**src/rtl/i2s_transmitter.sv**
```systemverilog
// -----------------------------------------------------------------------------
// i2s_transmitter
//
// Serializes 16-bit signed stereo samples onto an I2S link. BCLK and LRCLK are
// derived from the system clock; one stereo pair can be held pending in a
// single-entry buffer behind a valid/ready handshake. A frame boundary with no
// pending pair sends silence and raises an underrun pulse.
//
// Parameters:
//   CLK_DIV        BCLK half-period in clk cycles (>= 2)
//
// Ports:
//   clk            system clock, rising edge
//   reset_n        synchronous active-low reset
//   leftSampleIn   left sample, two's complement
//   rightSampleIn  right sample, two's complement
//   sampleValid    upstream pair valid
//   sampleReady    buffer empty; pair taken when valid && ready
//   bclk           I2S bit clock
//   lrclk          word select, 0 = left, 1 = right
//   sdata          serial data, MSB first, one-bit I2S delay
//   frameStart     one-clk pulse when a frame is loaded
//   underrun       one-clk pulse when a frame is loaded with zeros
// -----------------------------------------------------------------------------
module i2s_transmitter #(
    parameter int CLK_DIV = 4
) (
    input  logic        clk,
    input  logic        reset_n,
    input  logic [15:0] leftSampleIn,
    input  logic [15:0] rightSampleIn,
    input  logic        sampleValid,
    output logic        sampleReady,
    output logic        bclk,
    output logic        lrclk,
    output logic        sdata,
    output logic        frameStart,
    output logic        underrun
);

    localparam int DIV_W = (CLK_DIV > 1) ? $clog2(CLK_DIV) : 1;
    localparam logic [DIV_W-1:0] DIV_LAST = DIV_W'(CLK_DIV - 1);

    logic [DIV_W-1:0] div_cnt_r;
    logic             bclk_r;
    logic             lrclk_r;
    logic             sdata_r;
    logic [4:0]       slot_r;
    logic [31:0]      sh_reg_r;
    logic [31:0]      hold_r;
    logic             full_r;
    logic             frame_start_r;
    logic             underrun_r;

    logic             tick_s;
    logic             fe_s;
    logic [4:0]       slot_next_s;
    logic             load_s;
    logic             accept_s;
    logic [31:0]      sh_next_s;

    // Divider terminal count, BCLK falling events, frame load and next shift value.
    always_comb begin
        tick_s      = (div_cnt_r == DIV_LAST);
        fe_s        = tick_s & bclk_r;
        slot_next_s = slot_r + 5'd1;
        // A frame is loaded on the falling event that enters slot 1, which
        // puts the MSB one BCLK after the LRCLK transition (I2S delay).
        load_s      = fe_s & (slot_next_s == 5'd1);
        accept_s    = sampleValid & ~full_r;
        sh_next_s   = sh_reg_r;
        if (load_s) begin
            if (full_r) begin
                sh_next_s = hold_r;
            end else begin
                sh_next_s = 32'd0;
            end
        end else if (fe_s) begin
            sh_next_s = {sh_reg_r[30:0], 1'b0};
        end else begin
            sh_next_s = sh_reg_r;
        end
    end

    // Clock divider and BCLK generation.
    always_ff @(posedge clk) begin
        if (!reset_n) begin
            div_cnt_r <= {DIV_W{1'b0}};
            bclk_r    <= 1'b0;
        end else begin
            if (tick_s) begin
                div_cnt_r <= {DIV_W{1'b0}};
                bclk_r    <= ~bclk_r;
            end else begin
                div_cnt_r <= div_cnt_r + DIV_W'(1);
                bclk_r    <= bclk_r;
            end
        end
    end

    // Slot counter, word select, shift register and serial data; all move on FE only.
    always_ff @(posedge clk) begin
        if (!reset_n) begin
            slot_r   <= 5'd0;
            lrclk_r  <= 1'b0;
            sdata_r  <= 1'b0;
            sh_reg_r <= 32'd0;
        end else begin
            sh_reg_r <= sh_next_s;
            if (fe_s) begin
                slot_r  <= slot_next_s;
                lrclk_r <= slot_next_s[4];
                // Registered from the updated shift value, so the MSB is on
                // the line on the very edge the frame is loaded.
                sdata_r <= sh_next_s[31];
            end else begin
                slot_r  <= slot_r;
                lrclk_r <= lrclk_r;
                sdata_r <= sdata_r;
            end
        end
    end

    // Single-entry sample buffer with valid/ready handshake.
    always_ff @(posedge clk) begin
        if (!reset_n) begin
            hold_r <= 32'd0;
            full_r <= 1'b0;
        end else begin
            // An accept can only coincide with a load when the buffer was
            // empty; then the pair is kept for the following frame.
            if (load_s && full_r) begin
                full_r <= 1'b0;
            end else if (accept_s) begin
                full_r <= 1'b1;
            end else begin
                full_r <= full_r;
            end
            if (accept_s) begin
                hold_r <= {leftSampleIn, rightSampleIn};
            end else begin
                hold_r <= hold_r;
            end
        end
    end

    // Frame start and underrun status pulses.
    always_ff @(posedge clk) begin
        if (!reset_n) begin
            frame_start_r <= 1'b0;
            underrun_r    <= 1'b0;
        end else begin
            frame_start_r <= load_s;
            underrun_r    <= load_s & ~full_r;
        end
    end

    assign sampleReady = ~full_r;
    assign bclk        = bclk_r;
    assign lrclk       = lrclk_r;
    assign sdata       = sdata_r;
    assign frameStart  = frame_start_r;
    assign underrun    = underrun_r;

endmodule

```
**config.mk**
```make
export PLATFORM = ihp-sg13g2
export DESIGN_NAME = i2s_transmitter
export DESIGN_NICKNAME = d
export VERILOG_FILES = /design/src/rtl/i2s_transmitter.sv
export SDC_FILE = /design/constraint.sdc
export NUM_CORES = 1
export LEC_CHECK = 0
export BUFFER_PORTS_ARGS = -buffer_cell sg13g2_buf_1
export CAP_MARGIN = 0
export CORE_MARGIN = 18
export CORE_UTILIZATION = 30
export DETAILED_ROUTE_END_ITERATION = 8
export GPL_TIMING_DRIVEN = 0
export HOLD_SLACK_MARGIN = 0.02
export SLEW_MARGIN = 25
export SYNTH_ARGS = -nofsm -noshare
export SYNTH_HDL_FRONTEND = slang
export SYNTH_SLANG_ARGS = --single-unit
```
**constraint.sdc**
```tcl
create_clock -name clk -period 1.7 [get_ports clk]
set_clock_uncertainty 0.1 [all_clocks]
set_input_delay 0.34 -clock clk [delete_from_list [all_inputs] [get_ports clk]]
set_output_delay 0.34 -clock clk [all_outputs]
set_load 0.01 [all_outputs]
```
# Word level (Yosys, flattened, before mapping)
# Index checks and enable logic that the tools add are counted.
[totals]
reg_bits = 77
inputBits = 35
output_inout_bits = 6
word_cells = 29
[op_classes]
addsub = 2
n_eq_ne = 2
mux = 3
n_bitwise = 7
reduce_logical = 4
[op_table]
columns = ["op", "count"]
rows = [
  ["$mux 32", 3],
  ["$add 5x1->5 const B", 1],
  ["$eq 5x1->1 const B", 1],
  ["$and 1x1->1", 4],
  ["$reduce_or 2->1", 2],
  ["$not 1->1", 3],
  ["$add 2x1->2 const B", 1],
  ["$eq 2x2->1 const B", 1],
  ["$reduce_bool 2->1", 1],
  ["$logic_and 1x1->1", 1],
]

# Depth between registers and ports, before layout
# Gate-level depths: netlist of the first run.
[logic_depth]
depth_word = 5
depth_mapped = 6
mapped_depth_nobuf = 4

# Worst setup path before layout of the first run
# Ideal clock, no wire load.
[synth_timing]
path_type = "register to register"
from = "reg slot_r[0]"
to = "reg sh_reg_r[1]"
setup_ns = 0.122
arrival_ns = 0.929
t_required_ns = 1.478
slack_ns = 0.548
stages_incl_launch_ff = 7
n_path_buf = 2
synth_period_minus_slack_ns = 1.152
path_cell_list = "dfrbpq_1 or4_1 or2_1 buf_8 buf_16 a221oi_1 nor2_1"
[synth_via]
elab_chain_cells = 4
word_cells_on_any_way = 5
classes_between = "1 x add/sub; 1 x eq/ne; 1 x mux; 1 x bitwise; 1 x reduce/logical"
[synth_lines]
columns = ["element", "line", "text"]
rows = [
  ["from (decl)", "48", "logic [4:0] slot_r;"],
  ["from (signal assigned)", "111", "slot_r <= slot_next_s;"],
  ["from (signal assigned)", "117", "slot_r <= slot_r;"],
  ["$add 5x1->5 (*)", "66", "slot_next_s = slot_r + 5'd1;"],
  ["$eq 5x1->1 (*)", "69", "load_s = fe_s & (slot_next_s == 5'd1);"],
  ["$and 1x1->1 (*)", "69", ""],
  ["$mux 32 or $reduce_bool 2->1 (tied branches)", "-", ""],
  ["to (signal assigned)", "109", "sh_reg_r <= sh_next_s;"],
  ["to (decl)", "49", "logic [31:0] sh_reg_r;"],
]
# Mark *: on every way between the ends. The rest lies on a longest branch, timed or not.
# A chain may end at the register's enable or synchronous reset.

# Worst setup path after layout of the first run
[layout_timing]
from = "reg slot_r[0]"
to = "reg sh_reg_r[10]"
# Same word-level chain as after synthesis.

==> impl_metrics.csv, run 1 <==
group,metric,value,unit
sta,fin_crit_sh,87.6,%
global_routing,grt_pass1_wl,18800,microns
sta,hold_viol,0,
global_routing,antenna_found_initial,0,
route,drt_iter0_markers,175,
critical_path,r2r_start,"slot_r[0]",
clocking,cts_inserted_buffers,17,
hold_path,hp-start,"rightSampleIn[6]",
route,firstDrtPassIters,4,
route,post-route-drc-count,0,
yosys,synth_warnings,1,
clocking,clk_latency,0.29,ns
floorplan,start_util,31.0,%
route,routed-wl-metal4,205,microns
critical_path,cp_top_family,"simple AND/OR/NAND/NOR gates",
critical_path,critPathKind,"register to register",
floorplan,core,0.0200,sq mm
critical_path,r2r_end,"sh_reg_r[10]",
cells_and_area,fillers,1243,
cells_and_area,drive_above_1_share,5.23,%
critical_path,r2r_cells,7,
global_routing,overflow,0,
pwr,total_leakage_power,793,nW
floorplan,die_w,180,microns
critical_path,cp_data_required_time,1.76,ns
placement,placed_cells,475,
run_status,status,"finished with violations",
critical_path,path_cells,"or4_1 -> or2_1 -> buf_8 -> buf_16 -> buf_1 -> a221oi_1 -> nor2_1",
pwr,power_density,581,mW/mm^2
sta,slew_viol_final,0,
critical_path,cp-start-kind,"register",
route,routed_wirelength,12100,microns
hold_path,whs_endpoint,"hold_r[6]",
hold_path,holdCritPathClass,"primary input to register",
clocking,clkSinkCount,75,
yosys,syn_inst,335,
placement,preCtsSetupSlack,0.115,ns
global_routing,grt_max_degree,17,
critical_path,cp.arrival,1.55,ns
critical_path,cp_slowest_cell,"or4_1",
floorplan,row_count,37,
sta,drv_fanout,1,
clocking,cts_buffer_depth,2,
sta,final.setup.tns,0,ns
yosys,netlist_area,0.00620,sq mm
floorplan,taps,0,
route,drt-vias-per-instance,5.54,
route,route.metal3.wl,5070,microns
route,wl_per_cell,24.4,microns
route,ant_nets,0,
yosys,ys_types,24,
route,dr_total_vias,2755,
clocking,post-cts-setup-buffer-count,0,
yosys,synth_seq_cells,75,
route,routedLengthmetal2,6830,microns
cells_and_area,antenna_cells,0,
sta,timing.fmax,0.671,GHz
global_routing,grt_pass1_vias,2917,
critical_path,endpoint_kind,"register",
yosys,yosysSeqAreaShare,59.3,%
critical_path,critPathMaxStageDelay,0.26,ns
floorplan,dieArea,0.0323,sq mm
run_status,violations,"max-fanout violations",
sta,relSlewSlack,91.5,%
placement,gp_congestion,0.474,
clocking,clk_pin_slew,0.03,ns
sta,setup-violations-final,0,
clocking,cts_root_buf,"buf_8",
clocking,cts_tree,"built",
global_routing,grt_usage,5.27,%
hold_path,hold_path_depth,3,
cells_and_area,synthToLayoutAreaGrowth,28.9,%
yosys,syn_avg_cell_area,18.5,sq um
pwr,peakVddDrop,5300,uV
run,maxCapViolCount,0,
sta,tightest_slew,0.214,ns
yosys,synthFlopType,"dfrbpq_1",
clocking,htreeDepth,4,
critical_path,reg2reg_slack,0.21,ns
critical_path,critical_path_peak_fanout,8,
floorplan,dieHeight,180,microns
floorplan,io_pins,41,
sta,setup_slack,0.210,ns
cells_and_area,final_nets,529,
placement,port_buffers,39,
sta,layout_min_cycle_time,1.49,ns
placement,dpl.hpwl,9570,microns
cells_and_area,instances_no_fill,497,
critical_path,worst-path-buf-inv,3,
sta,rsz0062_at_grt,"false",
clocking,post_cts_resized,0,
clocking,holdBufCountCts,0,
-- cells in the final DEF (no fill, tap or decap) --
cell type | netlist | final
tiehi | 1 | 75
buf_1 | 23 | 89
nand2b_1 | 32 | 32
a221oi_1 | 30 | 30
nor2_1 | 41 | 41
nand4_1 | 2 | 2
nand3_1 | 3 | 3
and3_1 | 1 | 1
dfrbpq_1 | 75 | 75
or2_1 | 1 | 1
a21oi_1 | 34 | 34
buf_16 | 3 | 19
nand3b_1 | 1 | 1
xnor2_1 | 3 | 3
nor3_2 | 2 | 2
inv_1 | 2 | 7
o21ai_1 | 34 | 34
or4_1 | 1 | 1
buf_2 | 3 | 3
xor2_1 | 4 | 4
buf_8 | 1 | 2
nor2b_1 | 1 | 1
and2_1 | 2 | 2
nand2_1 | 35 | 35
-- power breakdown --
group / total, W / switching [W] / internal, W
Sequential: 0.00248 / 0.0000222 / 0.00246
Clock: 0.00199 / 0.000576 / 0.00141
Combinational: 0.000175 / 0.000105 / 0.0000692
-- registers in the layout (all words and copies together), names as in the netlist --
signal	cells
frameStart	1
sdata	1
lrclk	1
full_r	1
underrun	1
slot_r	4
hold_r	32
sh_reg_r	31
div_cnt_r	2
bclk	1
-- worst reg2reg max path, stage by stage (launching register included) --
cell and delay (ns):
dfrbpq_1 0.22, or4_1 0.26, or2_1 0.14, buf_8 0.11
buf_16 0.08, buf_1 0.15, a221oi_1 0.23, nor2_1 0.08
-- synthesized netlist by cell type (2+ instances only) --
master,number,area (sq um)
nand3_1,3,27.2
xor2_1,4,58.1
and2_1,2,18.1
buf_1,23,167
buf_2,3,27.2
a21oi_1,34,308
buf_16,3,136
dfrbpq_1,75,3670
inv_1,2,10.9
o21ai_1,34,308
a221oi_1,30,435
nand4_1,2,21.8
nor3_2,2,32.7
nand2b_1,32,290
nor2_1,41,298
xnor2_1,3,43.5
nand2_1,35,254
-- per-stage QoR --
step | hold slack, ns | power (W) | instance area (sq um) | util (%)
after floorplan | 0.183 | 0.00260 | 6740 | -
after global placement | 0.196 | 0.00265 | 7020 | 35.1
after detailed placement | 0.198 | 0.00267 | 7220 | 36.1
after CTS | 0.0779 | 0.00467 | 7990 | 40.0
after global routing | 0.0769 | 0.00477 | 7990 | 40.0
final | 0.108 | 0.00464 | 7990 | 40.0
-- kinds of logic (layout without fill, tap and decap cells) --
| kind of cell | count (synthesis) | in the layout | synth area share [%] |
|---|---|---|---|
| simple gates | 122 | 122 | 16.1 |
| flops | 75 | 75 | 59.3 |
| buf+inv | 32 | 120 | 5.88 |
| other cells | 1 | 75 | 0.117 |
| xor+xnor | 7 | 7 | 1.64 |
| compound gates | 98 | 98 | 17.0 |
-- worst max-delay path by stage --
stage	cells after the start	end	startpoint	slack [ns]
CTS	7	sh_reg_r[10]	slot_r[0]	0.20
finish	7	sh_reg_r[10]	slot_r[0]	0.21
global placement	6	hold_r[18]	sampleValid	0.31
detailed placement	8	hold_r[8]	sampleValid	0.12
global route	7	sh_reg_r[10]	div_cnt_r[0]	0.12
floorplan	6	sh_reg_r[1]	slot_r[0]	0.55
-- layout make-up --
cell class,instances,area [sq um],area share (%)
Buffer,30,354,4.43
Clock buffer,17,749,9.38
Clock inverter,5,27.2,0.341
Inverter,2,10.9,0.136
Multi-Input combinational cell,227,2150,26.9
Sequential cell,75,3670,46.0
Tie cell,75,544,6.81
Timing Repair Buffer,66,479,5.99
-- metal layers --
metal / vias up / track usage [%] / part of all wire (%)
Metal1: 1477 / - / -
Metal2: 1244 / 13.5 / 56
Metal3: 34 / 8.07 / 42
Metal4: 0 / 0.126 / 1.7
Metal5: - / 0 / 0
(Power assumes the default switching activity.)
==> inputs of run 2 (changes only) <==
--- a/config.mk
+++ b/config.mk
@@ -7,11 +7,12 @@
 export LEC_CHECK = 0
 export BUFFER_PORTS_ARGS = -buffer_cell sg13g2_buf_1
 export CAP_MARGIN = 0
-export CORE_MARGIN = 18
+export CORE_MARGIN = 25
 export CORE_UTILIZATION = 30
 export DETAILED_ROUTE_END_ITERATION = 8
 export GPL_TIMING_DRIVEN = 0
 export HOLD_SLACK_MARGIN = 0.02
+export PLACE_DENSITY = 0.5
 export SLEW_MARGIN = 25
 export SYNTH_ARGS = -nofsm -noshare
 export SYNTH_HDL_FRONTEND = slang
==> impl_metrics.csv, run 2 (synthesized netlist as in run 1, its figures left out) <==
group,metric,value,unit
route,drt_iter0_markers,129,
sta,hold_viol,0,
pwr,internal_power,0.00394,W
cells_and_area,top_regs,"hold_r (32), sh_reg_r (31), slot_r (4)",
floorplan,io_pins,41,
floorplan,dieHeight,194,microns
placement,dpl.hpwl,9360,microns
cells_and_area,antenna_cells,0,
critical_path,cp_slowest_cell,"or4_1",
critical_path,reg2reg_slack,0.25,ns
cells_and_area,multiInputGateArea,0.00215,sq mm
pwr,peakVddDrop,16300,uV
global_routing,grt_usage,4.59,%
global_routing,overflow,0,
critical_path,critPathKind,"register to register",
route,ant_nets,0,
critical_path,r2r_start,"slot_r[0]",
sta,tightest_slew,0.216,ns
clocking,clk_latency,0.30,ns
clocking,cts_buffer_depth,2,
sta,timing.fmax,0.691,GHz
floorplan,start_util,31.0,%
critical_path,cp.arrival,1.52,ns
critical_path,critPathMaxStageDelay,0.26,ns
run,maxCapViolCount,0,
pwr,p_sw,0.000720,W
critical_path,r2r_cells,7,
cells_and_area,drive_above_1_share,5.23,%
critical_path,endpoint_kind,"register",
sta,fin_crit_sh,85.1,%
cells_and_area,mostFrequentLayoutCells,"buf_1, dfrbpq_1, tiehi",
global_routing,grt_pass1_wl,18600,microns
cells_and_area,final_core_util,40.0,%
pwr,netSwitchingFraction,15.4,%
sta,setup_slack,0.253,ns
cells_and_area,synthToLayoutAreaGrowth,28.9,%
run_status,violations,"max-fanout violations",
critical_path,critical_path_peak_fanout,8,
critical_path,startpoint,"slot_r[0]",
pwr,p_seq_share,53.1,%
sta,whs,0.106,ns
clocking,htreeDepth,4,
clocking,clk_pin_slew,0.03,ns
clocking,clkSinkCount,75,
route,post-route-drc-count,0,
cells_and_area,final_common_cell,"buf_1",
cells_and_area,top_register,"hold_r",
hold_path,holdCritPathClass,"primary input to register",
critical_path,path_cells,"or4_1 -> or2_1 -> buf_8 -> buf_16 -> buf_1 -> a221oi_1 -> nor2_1",
cells_and_area,final_nets,529,
global_routing,grt_pass1_vias,2868,
clocking,post_cts_resized,0,
floorplan,taps,0,
route,dr_total_vias,2637,
placement,port_buffers,39,
sta,slew_viol_final,0,
clocking,holdBufCountCts,0,
pwr,combinationalPowerShare,3.7,%
run_status,status,"finished with violations",
floorplan,core,0.0200,sq mm
route,firstDrtPassIters,4,
sta,setup-violations-final,0,
placement,gp_congestion,0.458,
sta,relSlewSlack,91.4,%
global_routing,antenna_found_initial,0,
cells_and_area,instances_no_fill,497,
clocking,post-cts-setup-buffer-count,0,
sta,drv_fanout,1,
critical_path,cp-start-kind,"register",
critical_path,crit_end,"sh_reg_r[18]",
route,routed_wirelength,12000,microns
critical_path,r2r_end,"sh_reg_r[18]",
pwr,total_leakage_power,789,nW
route,drt-vias-per-instance,5.31,
cells_and_area,seq_area,0.00367,sq mm
clocking,cts_tree,"built",
sta,layout_min_cycle_time,1.45,ns
clocking,cts_root_buf,"buf_8",
floorplan,row_count,37,
pwr,p_clk_share,43.2,%
floorplan,dieArea,0.0375,sq mm
cells_and_area,largest_register_ffs,32,
route,wl_per_cell,24.1,microns
sta,final.setup.tns,0,ns
pwr,power_density,583,mW/mm^2
global_routing,grt_max_degree,17,
sta,rsz0062_at_grt,"false",
placement,placed_cells,475,
floorplan,die_w,194,microns
cells_and_area,fillers,1258,
clocking,cts_inserted_buffers,17,
critical_path,cp_data_required_time,1.78,ns
placement,preCtsSetupSlack,0.119,ns
run 2: through the flow:
stage	power [W]	cell area (sq um)
floorplan	0.00260	6740
global placement	0.00266	7020
detailed placement	0.00267	7220
CTS	0.00470	7990
global route	0.00480	7990
finish	0.00466	7990
run 2: layout make-up:
type / count / share of cell area, %
Sequential cell: 75 / 46.0
Tie cell: 75 / 6.81
Inverter: 2 / 0.136
Buffer: 30 / 4.43
Timing Repair Buffer: 66 / 5.99
Multi-Input combinational cell: 227 / 26.9
Clock buffer: 17 / 9.38
Clock inverter: 5 / 0.341
run 2: worst min-delay path by stage:
| stage | startpoint | end | slack (ns) | depth (start not counted) |
|---|---|---|---|---|
| final | leftSampleIn[8] | hold_r[24] | 0.11 | 3 |
| after global routing | leftSampleIn[8] | hold_r[24] | 0.09 | 3 |
| after CTS | leftSampleIn[6] | hold_r[22] | 0.09 | 3 |
| after detailed placement | hold_r[0] | hold_r[0] | 0.20 | 2 |
| after global placement | hold_r[1] | hold_r[1] | 0.20 | 2 |
| after floorplan | div_cnt_r[0] | div_cnt_r[0] | 0.18 | 1 |
run 2: power groups by stage:
stage / Sequential [W] / Combinational (W) / Clock, W
final: 0.00248 / 0.000172 / 0.00201
after global routing: 0.00248 / 0.000198 / 0.00212
after CTS: 0.00248 / 0.000175 / 0.00205
after global placement: 0.00250 / 0.000160 / 0
after floorplan: 0.00249 / 0.000109 / 0
after detailed placement: 0.00250 / 0.000174 / 0
run 2: critical path, delay by kind of cell (launching register included):
kind                   cells  cell delay (ns)
AND/OR/NAND/NOR            3             0.46
flip-flops                 1             0.22
buffers and inverters      3             0.33
AO/OA/AOI/OAI              1             0.21
run 2: per-layer routing:
layer | global-route usage (%) | vias to the layer above | wire length, microns
Metal1 | - | 1473 | -
Metal2 | 11.3 | 1152 | 6400
Metal3 | 7.49 | 12 | 5540
Metal4 | 0 | 0 | 39
Metal5 | 0 | - | 0
==> inputs of run 3 (changes only) <==
--- a/config.mk
+++ b/config.mk
@@ -12,7 +12,6 @@
 export DETAILED_ROUTE_END_ITERATION = 8
 export GPL_TIMING_DRIVEN = 0
 export HOLD_SLACK_MARGIN = 0.02
-export PLACE_DENSITY = 0.5
 export SLEW_MARGIN = 25
 export SYNTH_ARGS = -nofsm -noshare
 export SYNTH_HDL_FRONTEND = slang
==> impl_metrics.csv, run 3 (synthesized netlist as in run 1, its figures left out) <==
group,metric,value,unit
placement,port_buffers,39,
critical_path,cp_data_required_time,1.77,ns
clocking,cts_root_buf,"buf_8",
critical_path,r2r_start,"slot_r[0]",
route,route.metal3.wl,5210,microns
run,maxCapViolCount,0,
clocking,clk_pin_slew,0.03,ns
critical_path,startpoint,"slot_r[0]",
global_routing,grt_usage,4.66,%
floorplan,io_pins,41,
sta,final.setup.tns,0,ns
clocking,holdBufCountCts,0,
sta,drv_fanout,1,
cells_and_area,multiInputGateArea,0.00215,sq mm
route,routed-wl-metal4,201,microns
cells_and_area,synthToLayoutAreaGrowth,28.9,%
floorplan,dieArea,0.0375,sq mm
run_status,status,"finished with violations",
global_routing,grt_pass1_vias,2908,
critical_path,critPathKind,"register to register",
critical_path,cp-start-kind,"register",
floorplan,start_util,31.0,%
placement,dpl.hpwl,9760,microns
sta,layout_min_cycle_time,1.46,ns
sta,rsz0062_at_grt,"false",
clocking,clkSinkCount,75,
sta,tightest_slew,0.215,ns
critical_path,endpoint_kind,"register",
placement,place_area,0.00722,sq mm
pwr,peakVddDrop,4720,uV
clocking,cts_buffer_depth,2,
cells_and_area,antenna_cells,0,
clocking,post-cts-setup-buffer-count,0,
clocking,post_cts_resized,0,
cells_and_area,final_common_cell,"buf_1",
hold_path,holdCritPathClass,"primary input to register",
floorplan,taps,0,
route,post-route-drc-count,0,
floorplan,dieHeight,194,microns
global_routing,grt_max_degree,17,
cells_and_area,top_register,"hold_r",
run_status,violations,"max-fanout violations",
floorplan,die_w,194,microns
critical_path,critPathMaxStageDelay,0.27,ns
floorplan,row_count,37,
sta,relSlewSlack,91.4,%
cells_and_area,seq_area,0.00367,sq mm
sta,setup-violations-final,0,
global_routing,antenna_found_initial,0,
sta,fin_crit_sh,86.1,%
clocking,cts_inserted_buffers,17,
route,routedLengthmetal2,7090,microns
clocking,cts_tree,"built",
global_routing,grt_pass1_wl,19100,microns
placement,gp_congestion,0.459,
cells_and_area,top_regs,"hold_r (32), sh_reg_r (31), slot_r (4)",
critical_path,path_cells,"or4_1 -> or2_1 -> buf_8 -> buf_16 -> buf_1 -> a221oi_1 -> nor2_1",
route,dr_total_vias,2748,
sta,timing.fmax,0.683,GHz
pwr,total_leakage_power,791,nW
cells_and_area,fillers,1242,
hold_path,hp-start,"rightSampleIn[6]",
critical_path,reg2reg_slack,0.24,ns
cells_and_area,final_area,0.00799,sq mm
critical_path,cp.arrival,1.54,ns
route,ant_nets,0,
critical_path,cp_slowest_cell,"or4_1",
sta,hold_viol,0,
pwr,power_density,583,mW/mm^2
clocking,htreeDepth,4,
global_routing,overflow,0,
critical_path,critical_path_peak_fanout,8,
cells_and_area,drive_above_1_share,5.23,%
route,wl_per_cell,25.2,microns
cells_and_area,largest_register_ffs,32,
cells_and_area,mostFrequentLayoutCells,"buf_1, dfrbpq_1, tiehi",
route,firstDrtPassIters,4,
route,drt_iter0_markers,144,
route,drt-vias-per-instance,5.53,
floorplan,core,0.0200,sq mm
clocking,clk_latency,0.29,ns
cells_and_area,final_nets,529,
sta,slew_viol_final,0,
route,routed_wirelength,12500,microns
## run 3: cell type report
class	instances	share of cell area (%)
timing repair buffer	66	5.99
clock buffer	17	9.38
multi-input combinational	227	26.9
buffer	30	4.43
tie	75	6.81
clock inverter	5	0.341
inverter	2	0.136
sequential	75	46.0
## run 3: path summary, 6_finish.rpt
| path | end | cells past startpoint |
|---|---|---|
| max | sh_reg_r[10] | 7 |
| min | hold_r[6] | 3 |
| max reg2reg | sh_reg_r[10] | 7 |
| min reg2reg | hold_r[6] | 2 |
## run 3: routing by layer
layer / part of all wire, % / track usage [%]
Metal5: 0.072 / 0
Metal4: 1.6 / 0
Metal3: 42 / 7.07
Metal2: 57 / 12.1
## run 3: metrics by stage
stage	util [%]	total power [W]	cells	hold WS, ns	setup slack [ns]
2_1_floorplan	-	0.00260	409	0.183	0.548
3_3_place_gp	35.1	0.00265	448	0.196	0.327
3_5_place_dp	36.1	0.00267	475	0.195	0.153
4_1_cts	40.0	0.00468	497	0.0905	0.220
5_1_grt	40.0	0.00478	497	0.0932	0.134
6_report	40.0	0.00466	497	0.111	0.237
## run 3: worst max-delay path, delay by kind of cell (launching register included)
kind / cells / cell delay, ns
buffers and inverters: 3 / 0.33
AND/OR/NAND/NOR: 3 / 0.48
flip-flops: 1 / 0.22
AO/OA/AOI/OAI: 1 / 0.20
## run 3: report_power, final
group / internal, W / switching, W / total (W)
logic: 0.0000692 / 0.000105 / 0.000174
registers: 0.00246 / 0.0000230 / 0.00248
clock network: 0.00141 / 0.000590 / 0.00201
total: 0.00394 / 0.000718 / 0.00466
